[config.mk]
export PLATFORM = ihp-sg13g2
export DESIGN_NAME = rf_wb_arbiter_flat
export DESIGN_NICKNAME = d
export VERILOG_FILES = /design/src/rtl/rf_wb_arbiter_pkg.sv /design/src/rtl/rf_wb_arbiter_if.sv /design/src/rtl/rf_wb_arbiter_starve_cnt.sv /design/src/rtl/rf_wb_arbiter.sv /design/src/flat_wrapper.sv
export SDC_FILE = /design/constraint.sdc
export NUM_CORES = 1
export LEC_CHECK = 0
export ABC_AREA = 1
export BUFFER_PORTS_ARGS = -buffer_cell sg13g2_buf_2
export CORE_MARGIN = 20
export CORE_UTILIZATION = 45
export DETAILED_ROUTE_END_ITERATION = 10
export PLACE_DENSITY = 0.87
export SLEW_MARGIN = 15
export SYNTH_ARGS = -nofsm -noshare
export SYNTH_HDL_FRONTEND = slang
export SYNTH_SLANG_ARGS = --single-unit
export TNS_END_PERCENT = 1
[constraint.sdc]
create_clock -name ARB_CLK -period 2.12 [get_ports ARB_CLK]
set_input_delay 0 -clock ARB_CLK [delete_from_list [all_inputs] [get_ports ARB_CLK]]
set_output_delay 0 -clock ARB_CLK [all_outputs]
set_load 0.1 [all_outputs]
[src/rtl/rf_wb_arbiter_pkg.sv]
// Shared types and sizes for the register-file writeback arbiter.
package arb_pkg;

  localparam int NUM_REGS = 32;
  localparam int ADDR_W   = 5;
  localparam int DATA_W   = 32;
  localparam int STARVE_W = 4;

  typedef enum logic {
    ST_INIT = 1'b0,
    ST_RUN  = 1'b1
  } arb_state_t;

  typedef struct packed {
    logic              en;
    logic [ADDR_W-1:0] wa;
    logic [DATA_W-1:0] wd;
  } wb_word_t;

  // x0 is hardwired: a write to it is accepted but never reaches the file.
  function automatic wb_word_t wb_write(input logic [ADDR_W-1:0] wa,
                                        input logic [DATA_W-1:0] wd);
    wb_word_t w;
    w.en = (wa != '0);
    w.wa = w.en ? wa : '0;
    w.wd = w.en ? wd : '0;
    return w;
  endfunction

endpackage

[src/rtl/rf_wb_arbiter_if.sv]
// Requester and register-file side signals of the writeback arbiter.
interface rf_wb_arbiter_if;
  import arb_pkg::*;

  logic              PIPE_VALID;
  logic [ADDR_W-1:0] PIPE_WA;
  logic [DATA_W-1:0] PIPE_WD;
  logic              PIPE_READY;
  logic              LL_VALID;
  logic [ADDR_W-1:0] LL_WA;
  logic [DATA_W-1:0] LL_WD;
  logic              LL_READY;
  logic              WB_EN;
  logic [ADDR_W-1:0] WB_WA;
  logic [DATA_W-1:0] WB_WD;
  logic              INIT_DONE;

  modport master (
    output PIPE_VALID, PIPE_WA, PIPE_WD, LL_VALID, LL_WA, LL_WD,
    input  PIPE_READY, LL_READY, WB_EN, WB_WA, WB_WD, INIT_DONE
  );

  modport slave (
    input  PIPE_VALID, PIPE_WA, PIPE_WD, LL_VALID, LL_WA, LL_WD,
    output PIPE_READY, LL_READY, WB_EN, WB_WA, WB_WD, INIT_DONE
  );

endinterface

[src/rtl/rf_wb_arbiter_starve_cnt.sv]
// Counts consecutive cycles the long-latency requester lost arbitration.
module arb_starve_cnt
  import arb_pkg::*;
(
  input  logic                clk,
  input  logic                rst,
  input  logic                lose,
  input  logic                win,
  output logic [STARVE_W-1:0] count
);

  logic [STARVE_W-1:0] count_reg;

  // Any cycle that is not a loss (win, or LL idle) breaks the streak.
  always_ff @(posedge clk) begin
    if (rst || win || !lose) begin
      count_reg <= '0;
    end else if (count_reg != '1) begin
      count_reg <= count_reg + 1'b1;
    end
  end

  assign count = count_reg;

endmodule

[src/rtl/rf_wb_arbiter.sv]
// Writeback port arbiter: clears x1..x31 after reset, then grants pipeline or LL writes.
module rf_wb_arbiter
  import arb_pkg::*;
#(
  parameter int STARVE_MAX = 4
) (
  input  logic           ARB_CLK,
  input  logic           ARB_RST,
  rf_wb_arbiter_if.slave bus
);

  localparam logic [ADDR_W-1:0] CLR_LAST = ADDR_W'(NUM_REGS - 1);

  arb_state_t          state_reg;
  arb_state_t          state_next;
  logic [ADDR_W-1:0]   clr_cnt_reg;
  logic [ADDR_W-1:0]   clr_cnt_next;
  wb_word_t            wb_reg;
  wb_word_t            wb_next;
  logic [STARVE_W-1:0] starve_count;
  logic                clr_wrapped;
  logic                init_done;
  logic                run_ok;
  logic                starve_hit;
  logic                pipe_grant;
  logic                ll_grant;
  logic                ll_lose;

  // The counter wraps to 0 after address 31; that spare cycle hands over to RUN.
  assign clr_wrapped  = (clr_cnt_reg == '0);
  assign clr_cnt_next = (clr_cnt_reg == CLR_LAST) ? '0 : clr_cnt_reg + 1'b1;

  always_ff @(posedge ARB_CLK) begin
    if (ARB_RST) begin
      state_reg <= ST_INIT;
    end else begin
      state_reg <= state_next;
    end
  end

  always_comb begin
    state_next = state_reg;
    if (state_reg == ST_INIT && clr_wrapped) begin
      state_next = ST_RUN;
    end
  end

  always_comb begin
    init_done  = (state_reg == ST_RUN);
    run_ok     = init_done && !ARB_RST;
    starve_hit = bus.LL_VALID && (starve_count == STARVE_W'(STARVE_MAX));
    pipe_grant = run_ok && bus.PIPE_VALID && !starve_hit;
    ll_grant   = run_ok && bus.LL_VALID && (starve_hit || !bus.PIPE_VALID);
    ll_lose    = run_ok && bus.LL_VALID && !ll_grant;
  end

  arb_starve_cnt u_starve_cnt (
    .clk   (ARB_CLK),
    .rst   (ARB_RST),
    .lose  (ll_lose),
    .win   (ll_grant),
    .count (starve_count)
  );

  always_comb begin
    wb_next = '0;
    if (state_reg == ST_INIT) begin
      if (!clr_wrapped) begin
        wb_next.en = 1'b1;
        wb_next.wa = clr_cnt_reg;
      end
    end else if (pipe_grant) begin
      wb_next = wb_write(bus.PIPE_WA, bus.PIPE_WD);
    end else if (ll_grant) begin
      wb_next = wb_write(bus.LL_WA, bus.LL_WD);
    end
  end

  always_ff @(posedge ARB_CLK) begin
    if (ARB_RST) begin
      wb_reg      <= '0;
      clr_cnt_reg <= ADDR_W'(1);
    end else begin
      wb_reg <= wb_next;
      if (state_reg == ST_INIT) begin
        clr_cnt_reg <= clr_cnt_next;
      end
    end
  end

  assign bus.PIPE_READY = pipe_grant;
  assign bus.LL_READY   = ll_grant;
  assign bus.WB_EN      = wb_reg.en;
  assign bus.WB_WA      = wb_reg.wa;
  assign bus.WB_WD      = wb_reg.wd;
  assign bus.INIT_DONE  = init_done;

endmodule

[src/flat_wrapper.sv]
// flat-port wrapper written by rule: the top's interface ports become plain ports
module rf_wb_arbiter_flat import arb_pkg::*;
#(
  parameter int STARVE_MAX = 4
)
  (ARB_CLK, ARB_RST, bus_PIPE_VALID, bus_PIPE_WA, bus_PIPE_WD, bus_LL_VALID, bus_LL_WA, bus_LL_WD, bus_PIPE_READY, bus_LL_READY, bus_WB_EN, bus_WB_WA, bus_WB_WD, bus_INIT_DONE);
  rf_wb_arbiter_if bus_i ();
  input  logic ARB_CLK;
  input  logic ARB_RST;
  input wire logic [$bits(bus_i.PIPE_VALID)-1:0] bus_PIPE_VALID;
  input wire logic [$bits(bus_i.PIPE_WA)-1:0] bus_PIPE_WA;
  input wire logic [$bits(bus_i.PIPE_WD)-1:0] bus_PIPE_WD;
  input wire logic [$bits(bus_i.LL_VALID)-1:0] bus_LL_VALID;
  input wire logic [$bits(bus_i.LL_WA)-1:0] bus_LL_WA;
  input wire logic [$bits(bus_i.LL_WD)-1:0] bus_LL_WD;
  output wire logic [$bits(bus_i.PIPE_READY)-1:0] bus_PIPE_READY;
  output wire logic [$bits(bus_i.LL_READY)-1:0] bus_LL_READY;
  output wire logic [$bits(bus_i.WB_EN)-1:0] bus_WB_EN;
  output wire logic [$bits(bus_i.WB_WA)-1:0] bus_WB_WA;
  output wire logic [$bits(bus_i.WB_WD)-1:0] bus_WB_WD;
  output wire logic [$bits(bus_i.INIT_DONE)-1:0] bus_INIT_DONE;
  assign bus_i.PIPE_VALID = bus_PIPE_VALID;
  assign bus_i.PIPE_WA = bus_PIPE_WA;
  assign bus_i.PIPE_WD = bus_PIPE_WD;
  assign bus_i.LL_VALID = bus_LL_VALID;
  assign bus_i.LL_WA = bus_LL_WA;
  assign bus_i.LL_WD = bus_LL_WD;
  assign bus_PIPE_READY = bus_i.PIPE_READY;
  assign bus_LL_READY = bus_i.LL_READY;
  assign bus_WB_EN = bus_i.WB_EN;
  assign bus_WB_WA = bus_i.WB_WA;
  assign bus_WB_WD = bus_i.WB_WD;
  assign bus_INIT_DONE = bus_i.INIT_DONE;
  rf_wb_arbiter #(.STARVE_MAX(STARVE_MAX)) u_core (.ARB_CLK(ARB_CLK), .ARB_RST(ARB_RST), .bus(bus_i));
endmodule
==> metrics.txt, run 1 <==
post-cts repair resize count=0; Final Cycle Share=0.875; leading register cell type out of synthesis=dfrbpq_1; yosys warns=1; hold slack=0.0340 ns; final standard cell count with taps included and fillers excluded=478; Routability Congestion=0.535; Pins Over Slew Limit=0; number of nets in the layout=558; Post-synth top cells=48 x dfrbpq_1, 36 x inv_1, 33 x nand2_1, 33 x o21ai_1, 22 x nand2_2; Max-Cap Viols=0; total length of routed Metal3 wires=4.27 mm; antenna violations before repair=0; clock power share=0.168; setup slack of the most critical reg-to-reg path=between 0.2 and 0.3 ns; final worst clock skew=between 0.004 and 0.005 ns; dpl cells=403; all-layer global routing usage=0.0883; residual antenna-violating net count after detailed routing=0; share of the yosys chip area belonging to registers=0.590; launching instance or port of the critical path=u_core.u_starve_cnt.count[0]; sum of net half-perimeters after detailed placement=roughly 7.9 mm; worst min path class=in2reg; peak per-stage delay on the critical path=0.40 ns; die outline area=18,000 um^2; max reg flops=32; Post-Synthesis Cells=approximately 240; Sequential Power Share=0.637; Finished Cell Area=between 6000 and 7000 um^2; pins over their fanout limit=0; total via count after detailed routing=2,343; Hold Vio Cnt, Final=0; kind of start point of the critical path=register; Post-CTS Setup Repair Bufs=0; post-route Metal2 wirelength=6.50 mm; Worst EP arrival=1.96 ns; Sum Neg Setup Slack=0 ns; type of the worst setup path=reg2reg; number of hold buffers added after CTS=66; final core occ=0.770; die height=approximately 130 um; deepest level of the CTS H-tree=3; share of post-route cells with drive strength above 1=0.328; relative max-transition margin=0.899; sw frac=0.221; worst setup path endpoint=u_core.bus.WB_WD[9]; overall overflow remaining after global route=0; mean number of vias per cell=4.90; drt first-iter violations=roughly 140; internal power=1.60 mW; total detailed-routing wirelength=approximately 12 mm; area delta synth->final=64.0%; Initial DRT Pass Iterations=4; count of cell types in the netlist=23; pin count of the biggest net entering global routing=9; Metal4 layer wire length in the routed design=761 um; cell types with the largest area share after synthesis=dfrbpq_1 59%, o21ai_1 7.5%, nand2_1 6.0%; via count of the first global-routing pass=2,386; clock slew seen by the registers of the worst setup and hold paths=roughly 0.050 ns; Power Density=around 310 nW/um^2; Worst-Skew Late Latency=0.23 ns; critical path data required time=2.23 ns; first-pass GRT wire length=16.9 mm; cell area after synthesis=~4000 um^2; IO Count=119; standard cell core area=8490 um^2; power share of the combinational group=0.195; Seq cells post-synth=48; instance count along the most critical hold path=4; Syn Area/Cell=17.0 um^2; slew at the pin closest to its max-slew limit=roughly 0.25 ns; cell with the most instances after synthesis=dfrbpq_1; master cell of the clock root buffer=buf_4; DIE WIDTH=134 um; initial core utilization=0.469; cell breakdown of the critical path=nor2_2, nand3_1, nand2_2, nand3_1, inv_4, buf_2, buf_1, nand2_2, o21ai_1, dlygate4sd3_1; crit end category=register; number of input and output port buffers inserted=118; worst flop-to-flop path endpoint=u_core.bus.WB_WD[9]; number of buffers on the longest clock path=2; Post-route DRC=0; run status=complete, no violations; Crit Path Max Fanout=8; cell with the largest stage delay on the worst path=dlygate4sd3_1; power spent charging and discharging nets=0.452 mW; row cnt=24; clock tree sinks=48; maximum clock frequency=539 MHz; Antenna diodes=0; TritonCTS buffer count=9; Tap Count=0; static power due to leakage=186 nW; min cycle time layout=1.86 ns; share of Yosys cell area claimed by the top area cell type=0.590; startpoint of the lowest-slack register-to-register path=u_core.u_starve_cnt.count[0]; setup repair after global routing missed its margin=false; dominant cell type by area after synthesis=dfrbpq_1; maximum ir drop on the vdd rail=2130 uV; CTS tree=done; Worst Reg-to-Reg Cells=10; number of setup violations in the final report=0; area after detailed placement=approximately 5300 um^2; routed wire length per instance=24.1 um
==> power by group through the flow <==
| stage | Combinational, mW | Sequential, mW | Clock [mW] |
|---|---|---|---|
| after floorplan | 0.0910 | 1.45 | 0 |
| final | 0.400 | 1.30 | 0.345 |
| after detailed placement | 0.325 | 1.32 | 0 |
| after global routing | 0.422 | 1.31 | 0.383 |
| after global placement | 0.319 | 1.32 | 0 |
| after CTS | 0.391 | 1.30 | 0.350 |
==> worst max-delay path: cells and delay by family, from the launching register on <==
kind / cells / cell delay (ns)
AND/OR/NAND/NOR: 5 / 0.58
AO/OA/AOI/OAI: 1 / 0.05
buffers and inverters: 4 / 0.89
flip-flops: 1 / 0.20
==> routing by layer <==
metal   up-vias  part of all wire  global-route usage
Metal4        0             0.066             0.00613
Metal3       92              0.37               0.116
Metal2     1043              0.56               0.249
Metal1     1208                 -                   -
Metal5        -                 0                   0
==> cells in the final DEF (no fill, tap or decap), types with 10 or more instances in the layout <==
cell type	count
dfrbpq_1	48
inv_1	36
buf_2	119
dlygate4sd3_1	66
o21ai_1	33
nand2_2	22
nor2b_1	10
tiehi	48
nand2_1	33
nor2_1	13
==> layout make-up <==
class	count	area (um^2)
Fill cell	320	1960
Timing Repair Buffer	194	2220
Clock buffer	9	131
Inverter	39	229
Sequential cell	48	2350
Multi-Input combinational cell	140	1250
Tie cell	48	348
==> cell families (layout without fill, tap and decap cells) <==
kind of cell	Yosys count	after routing	synth area share
other	1	48	0.00182
XOR/XNOR	1	1	0.00364
AO/OA/AOI/OAI	40	40	0.0920
flip-flops	48	48	0.590
buffers and inverters	46	242	0.0934
AND/OR/NAND/NOR	99	99	0.219
==> worst min-delay path by stage <==
stage / from / end / slack [ns]
floorplan: bus_LL_WD[0] / u_core.bus.WB_WD[0] / 0.09
global placement: ARB_RST / u_core.bus.WB_WA[3] / 0.16
detailed placement: bus_LL_WD[8] / u_core.bus.WB_WD[8] / 0.16
CTS: bus_PIPE_WA[1] / u_core.bus.WB_WA[1] / 0.02
global route: bus_PIPE_WA[1] / u_core.bus.WB_WA[1] / 0.01
finish: bus_PIPE_WA[1] / u_core.bus.WB_WA[1] / 0.03
==> per-stage QoR <==
stage	setup slack, ns	total power, mW
2_1_floorplan	0.489	1.55
3_3_place_gp	0.760	1.64
3_5_place_dp	0.707	1.65
4_1_cts	0.325	2.05
5_1_grt	0.102	2.11
6_report	0.265	2.05
Power figures use the tool's default switching activity.
==> run 2, diff against run 1 <==
Settings changed: REMOVE_ABC_BUFFERS set to 1.
==> metrics.txt, run 2 (synthesis gave the netlist of run 1 again) <==
worst slack at placement=0.734 ns (+0.0266 ns); DIE WIDTH=134 um (unchanged); Hold Vio Cnt, Final=0 (unchanged); global routing Metal3 resource utilization=0.110 (-0.00657); setup slack of the most critical reg-to-reg path=0.34 ns (+0.07 ns); number of nets in the layout=559 (+0.18%); buffers and inverters on the worst path=4 (unchanged); maximum ir drop on the vdd rail=3410 uV (+60%); min cycle time layout=1.78 ns (-0.0706 ns); clock tree sinks=48 (unchanged); die outline area=18,000 um^2 (unchanged); mean number of vias per cell=4.68 (-4.6%); routing usage on Metal4=0.00240 (-0.00373); worst min path class=in2reg; most utilized layer in the global route result=Metal2; crit-path leading delay family=buffers and inverters; max reg flops=32 (unchanged); routed wire length per instance=22.3 um (-7.7%); Worst EP arrival=1.89 ns (-0.07 ns); relative max-transition margin=0.905 (+0.00620); cell breakdown of the critical path=nor2_2, nand3_1, nand2_2, nand3_1, inv_4, buf_2, buf_1, nand2_2, o21ai_1, dlygate4sd3_1; setup repair after global routing missed its margin=false; share of post-route cells with drive strength above 1=0.328 (-0.000686); final worst clock skew=0.00535 ns (+0.000674 ns); slew at the pin closest to its max-slew limit=0.237 ns (-0.0155 ns); worst flop-to-flop path endpoint=u_core.bus.WB_WD[2]; global-route track usage on Metal2=0.232 (-0.0170); row cnt=24 (unchanged); Post-route DRC=0 (unchanged); setup slack of the critical path after layout=0.335 ns (+0.0706 ns); number of input and output port buffers inserted=118 (unchanged); area delta synth->final=64.2%; Max-Cap Viols=0 (unchanged); WHS Endpoint=u_core.bus.WB_WA[0]; Power Density=311 nW/um^2 (-0.81%); all-layer global routing usage=0.0819 (-0.00635); Sequential Power Share=0.642 (+0.005); CTS tree=done; crit end category=register; cell with the largest stage delay on the worst path=dlygate4sd3_1; TritonCTS buffer count=9 (unchanged); Sum Neg Setup Slack=0 ns (unchanged); number of buffers on the longest clock path=2 (unchanged); clock slew seen by the registers of the worst setup and hold paths=0.05 ns (about the same); deepest level of the CTS H-tree=3 (unchanged); die height=134 um (unchanged); Crit Path Max Fanout=8 (unchanged); startpoint of the lowest-slack register-to-register path=u_core.u_starve_cnt.count[0]; IO Count=119 (unchanged); Tap Count=0 (unchanged); static power due to leakage=186 nW (about the same); drt first-iter violations=163 (+21%); antenna violations before repair=0 (unchanged); power spent charging and discharging nets=0.437 mW (-3.3%); top library cells by usage in the layout, fill and taps aside=119 x buf_2, 66 x dlygate4sd3_1, 48 x dfrbpq_1, 48 x tiehi, 36 x inv_1; Final Cycle Share=0.842 (-0.0333); number of setup violations in the final report=0 (unchanged); master cell of the clock root buffer=buf_4; maximum clock frequency=560 MHz (+4.0%); overall overflow remaining after global route=0 (unchanged); most common library cell in the layout ignoring fill and taps=buf_2; Routability Congestion=0.593 (+11%); instance count along the most critical hold path=4 (unchanged); residual antenna-violating net count after detailed routing=0 (unchanged); kind of start point of the critical path=register; Post-CTS Setup Repair Bufs=0 (unchanged); power share of the combinational group=0.194 (about the same); clock power share=0.165 (-0.003); critical hold path startpoint=bus_LL_WA[0]; via count of the first global-routing pass=2,241 (-6.1%); run status=complete, no violations; first-pass GRT wire length=15.8 mm (-6.5%); critical path data required time=2.22 ns (about the same); Antenna diodes=0 (unchanged); standard cell core area=8490 um^2 (unchanged); Initial DRT Pass Iterations=4 (unchanged); Worst Reg-to-Reg Cells=10 (unchanged); initial core utilization=0.469 (unchanged); hold slack=0.0291 ns (-0.00483 ns); Worst-Skew Late Latency=0.22 ns (about the same); sum of net half-perimeters after detailed placement=7.57 mm (-3.8%); sw frac=0.215 (-0.00577); type of the worst setup path=reg2reg; internal power=1.60 mW (about the same); pins over their fanout limit=0 (unchanged); Pins Over Slew Limit=0 (unchanged); peak per-stage delay on the critical path=0.40 ns (about the same); total detailed-routing wirelength=10.7 mm (-7.5%); pin count of the biggest net entering global routing=9 (unchanged); total via count after detailed routing=2,240 (-4.4%)
==> run 2: area by class of cell <==
| class | count | area [um^2] |
|---|---|---|
| Clock buffer | 9 | 131 |
| Fill cell | 323 | 1950 |
| Inverter | 39 | 229 |
| Multi-Input combinational cell | 140 | 1250 |
| Sequential cell | 48 | 2350 |
| Tie cell | 48 | 348 |
| Timing Repair Buffer | 195 | 2230 |
==> run 2: power groups by stage <==
stage | sequential (mW) | combinational (mW) | clock [mW]
2_1_floorplan | 1.45 | 0.0817 | 0
3_5_place_dp | 1.32 | 0.322 | 0
6_report | 1.31 | 0.394 | 0.335
4_1_cts | 1.31 | 0.387 | 0.350
5_1_grt | 1.31 | 0.418 | 0.380
3_3_place_gp | 1.32 | 0.319 | 0
==> run 2: how the worst max path moves through the flow <==
| stage | startpoint | to | slack [ns] | cells past startpoint |
|---|---|---|---|---|
| 2_1_floorplan | u_core.bus.INIT_DONE | u_core.bus.WB_EN | 0.23 | 6 |
| 3_3_place_gp | u_core.u_starve_cnt.count[2] | u_core.bus.WB_WD[29] | 0.79 | 10 |
| 3_5_place_dp | u_core.u_starve_cnt.count[2] | u_core.bus.WB_WD[30] | 0.73 | 10 |
| 4_1_cts | u_core.u_starve_cnt.count[2] | u_core.bus.WB_WD[30] | 0.35 | 11 |
| 5_1_grt | u_core.u_starve_cnt.count[2] | u_core.bus.WB_WD[2] | 0.18 | 11 |
| 6_report | u_core.u_starve_cnt.count[0] | u_core.bus.WB_WD[2] | 0.34 | 10 |
==> run 2: layer usage <==
metal / share of wire / routed length [um]
Metal2: 0.56 / 6000
Metal3: 0.39 / 4140
Metal4: 0.050 / 529
Metal5: 0 / 0
==> run 2: through the flow <==
step                      utilization  area (um^2)  power, mW  std cells
after global routing            0.771         6540       2.11        479
after CTS                       0.771         6540       2.04        479
after detailed placement        0.628         5330       1.64        404
after floorplan                     -         4180       1.54        275
after global placement          0.628         5330       1.64        404
final                           0.771         6540       2.03        479
==> run 2: timing repair <==
item                                    4_1_cts  5_1_grt
hold endpoints to repair                     38        0
endpoints found under the setup margin        0        0
gates resized for setup                       0        0
hold buffers                                 66        0
==> run 2: worst reg2reg max path, delay by kind of cell, from the launching register on <==
| kind | cells | stage delay (ns) |
|---|---|---|
| and+or+nand+nor | 5 | 0.58 |
| AOI/OAI and AO/OA | 1 | 0.06 |
| buffers and inverters | 4 | 0.85 |
| DFF | 1 | 0.20 |
==> run 3, diff against run 2 <==
Settings changed: ABC_AREA 1 to 0, CORE_UTILIZATION 45 to 43, PLACE_DENSITY 0.87 to 0.86.
Clock period 2.12 ns to 1.6 ns, I/O delays scaled along.
==> metrics.txt, run 3 <==
run status=complete, no violations; Routability Congestion=0.583 (-1.6%); master cell of the clock root buffer=buf_4; number of buffers on the longest clock path=2 (unchanged); Initial DRT Pass Iterations=4 (unchanged); die outline area=19,100 um^2 (+6.5%); crit end category=register; maximum clock frequency=~650 MHz; fill cell total of the finished layout=410 (+27%); overall power after layout=3.10 mW (+52%); Max-Cap Viols=0 (unchanged); top library cells by usage in the layout, fill and taps aside=123 x buf_2, 71 x dlygate4sd3_1, 48 x dfrbpq_1, 48 x tiehi, 36 x inv_1; static power due to leakage=214 nW (+15%); count of cell types in the netlist=25 (+8.7%); Seq cells post-synth=48 (unchanged); Final Cycle Share=0.956; via count of the first global-routing pass=2,498 (+11%); total detailed-routing wirelength=12.6 mm (+18%); total via count after detailed routing=2,535 (+13%); post-route Metal2 wirelength=7.29 mm (+22%); worst min path class=in2reg; final core occ=0.729 (-0.0413); all-layer global routing usage=0.0899 (+0.00801); Hold Vio Cnt, Final=0 (unchanged); clock tree sinks=48 (unchanged); cell types with the largest area share after synthesis=dfrbpq_1 57%, nand4_1 8.9%, o21ai_1 7.4%; CTS tree=done; cell with the most instances after synthesis=dfrbpq_1; Post-Synthesis Cells=234 (-0.43%); most common library cell in the layout ignoring fill and taps=buf_2; setup repair after global routing missed its margin=false; row cnt=25 (+4.2%); type of the worst setup path=in2reg; critical path data required time=1.72 ns (-0.50 ns); Post-synth top cells=48 x dfrbpq_1, 36 x inv_1, 34 x nand4_1, 34 x o21ai_1, 12 x nand3_1; pin count of the biggest net entering global routing=9 (unchanged); Crit Path Max Fanout=8 (unchanged); clock slew seen by the registers of the worst setup and hold paths=0.05 ns (about the same); sum of net half-perimeters after detailed placement=8.48 mm (+12%); Tap Count=0 (unchanged); dominant cell type by area after synthesis=dfrbpq_1; deepest level of the CTS H-tree=3 (unchanged); Pins Over Slew Limit=0 (unchanged); slew at the pin closest to its max-slew limit=0.270 ns (+0.0332 ns); relative max-transition margin=0.892 (-0.0133); register cell area after layout=2350 um^2 (unchanged); number of setup violations in the final report=0 (unchanged); overall overflow remaining after global route=0 (unchanged); Antenna diodes=0 (unchanged); residual antenna-violating net count after detailed routing=0 (unchanged); DIE WIDTH=138 um (+3.2%); Syn Area/Cell=17.8 um^2 (+4.9%); Worst-Skew Late Latency=0.23 ns (about the same); final worst clock skew=0.00370 ns (-0.00166 ns); Power Density=460 nW/um^2 (+48%); IO Count=119 (unchanged); maximum ir drop on the vdd rail=6160 uV (+80%); Post-CTS Setup Repair Bufs=0 (unchanged); antenna violations before repair=0 (unchanged); leading register cell type out of synthesis=dfrbpq_1; min cycle time layout=1.53 ns; cell area after synthesis=4160 um^2 (+4.4%); initial core utilization=0.450 (-0.0196); max reg flops=32 (unchanged); share of the yosys chip area belonging to registers=0.565 (-0.0249); share of Yosys cell area claimed by the top area cell type=0.565 (-0.0249); first-pass GRT wire length=18.8 mm (+19%); Metal4 layer wire length in the routed design=688 um (+30%); number of input and output port buffers inserted=118 (unchanged); drt first-iter violations=324 (+99%); Sum Neg Setup Slack=0 ns (unchanged); number of nets in the layout=567 (+1.4%); total length of routed Metal3 wires=4.57 mm (+10%); Post-route DRC=0 (unchanged); area delta synth->final=62.2%; combined area of the multi-input logic cells=1290 um^2 (+2.6%); routed wire length per instance=25.8 um (+16%); kind of start point of the critical path=primary input; Worst EP arrival=1.65 ns (-0.24 ns); pins over their fanout limit=0 (unchanged); TritonCTS buffer count=9 (unchanged); standard cell core area=9250 um^2 (+9.0%); mean number of vias per cell=5.21 (+11%); yosys warns=1 (unchanged); share of post-route cells with drive strength above 1=0.279 (-0.0485); die height=138 um (+3.2%)
==> run 3: cell types whose count changed in the layout (fill, tap and decap cells not counted), moves of 5 or more <==
cell	before	now
nand3_1	4	12
buf_1	10	22
nor2b_1	10	2
nand4_1	3	34
nand2_2	22	0
nand2_1	33	3
and3_1	0	5
a21oi_1	6	11
dlygate4sd3_1	66	71
nor2_1	13	8
==> run 3: power breakdown <==
| part | switching [mW] | internal, mW | total, mW |
|---|---|---|---|
| combinational | 0.528 | 0.278 | 0.806 |
| clock | 0.255 | 0.207 | 0.462 |
| sequential | 0.0450 | 1.79 | 1.83 |
==> run 3: cells by family (layout without fill, tap and decap cells) <==
logic type,after synthesis,after routing,share of synthesized area
buf+inv,55,261,0.126
compound gates,49,49,0.109
flops,48,48,0.565
simple gates,77,77,0.185
other cells,1,48,0.00174
xor+xnor,4,4,0.0140
==> run 3: final timing paths <==
check	start	end	slack, ns	depth (start not counted)
setup reg to reg	u_core.bus.INIT_DONE	u_core.bus.WB_WD[25]	0.10	6
setup / recovery	bus_LL_WA[3]	u_core.bus.WB_WD[1]	0.07	9
hold reg to reg	u_core.u_starve_cnt.count[0]	u_core.u_starve_cnt.count[0]	0.33	1
hold / removal	bus_PIPE_WA[4]	u_core.bus.WB_WA[4]	0.09	4
==> run 3: timing repair <==
item / 4_1_cts / 5_1_grt
resized for setup: 0 / 4
hold endpoints to repair: 43 / 0
hold buffers: 71 / 0
setup endpoints to repair: 0 / 8
==> run 3: critical path, cell delays in order <==
cell	delay (ns)
dlygate4sd3_1	0.36
buf_2	0.09
nor4_1	0.19
nand2b_2	0.19
buf_2	0.16
buf_1	0.12
nand4_1	0.08
o21ai_1	0.06
dlygate4sd3_1	0.38
==> run 3: cell type report <==
class | instances | area share
clock buffers | 9 | 0.0194
inverters | 36 | 0.0290
multi-input cells | 130 | 0.191
flip-flops and latches | 48 | 0.348
tie cells | 48 | 0.0516
repair buffers | 216 | 0.361
==> run 3: routing by layer <==
metal,track usage,vias up,share of wire
Metal5,0,-,0
Metal2,0.258,1133,0.58
Metal1,-,1298,-
Metal3,0.114,104,0.36
Metal4,0.00700,0,0.055
==> run 3: through the flow <==
stage          cells  hold WS [ns]  worst slack [ns]  area [um^2]
2_1_floorplan    262        0.0527            -0.289         4170
3_3_place_gp     407         0.167             0.385         5450
3_5_place_dp     407         0.168             0.290         5450
4_1_cts          487        0.0706            0.0587         6740
5_1_grt          487        0.0824           0.00501         6750
6_report         487        0.0928            0.0700         6750
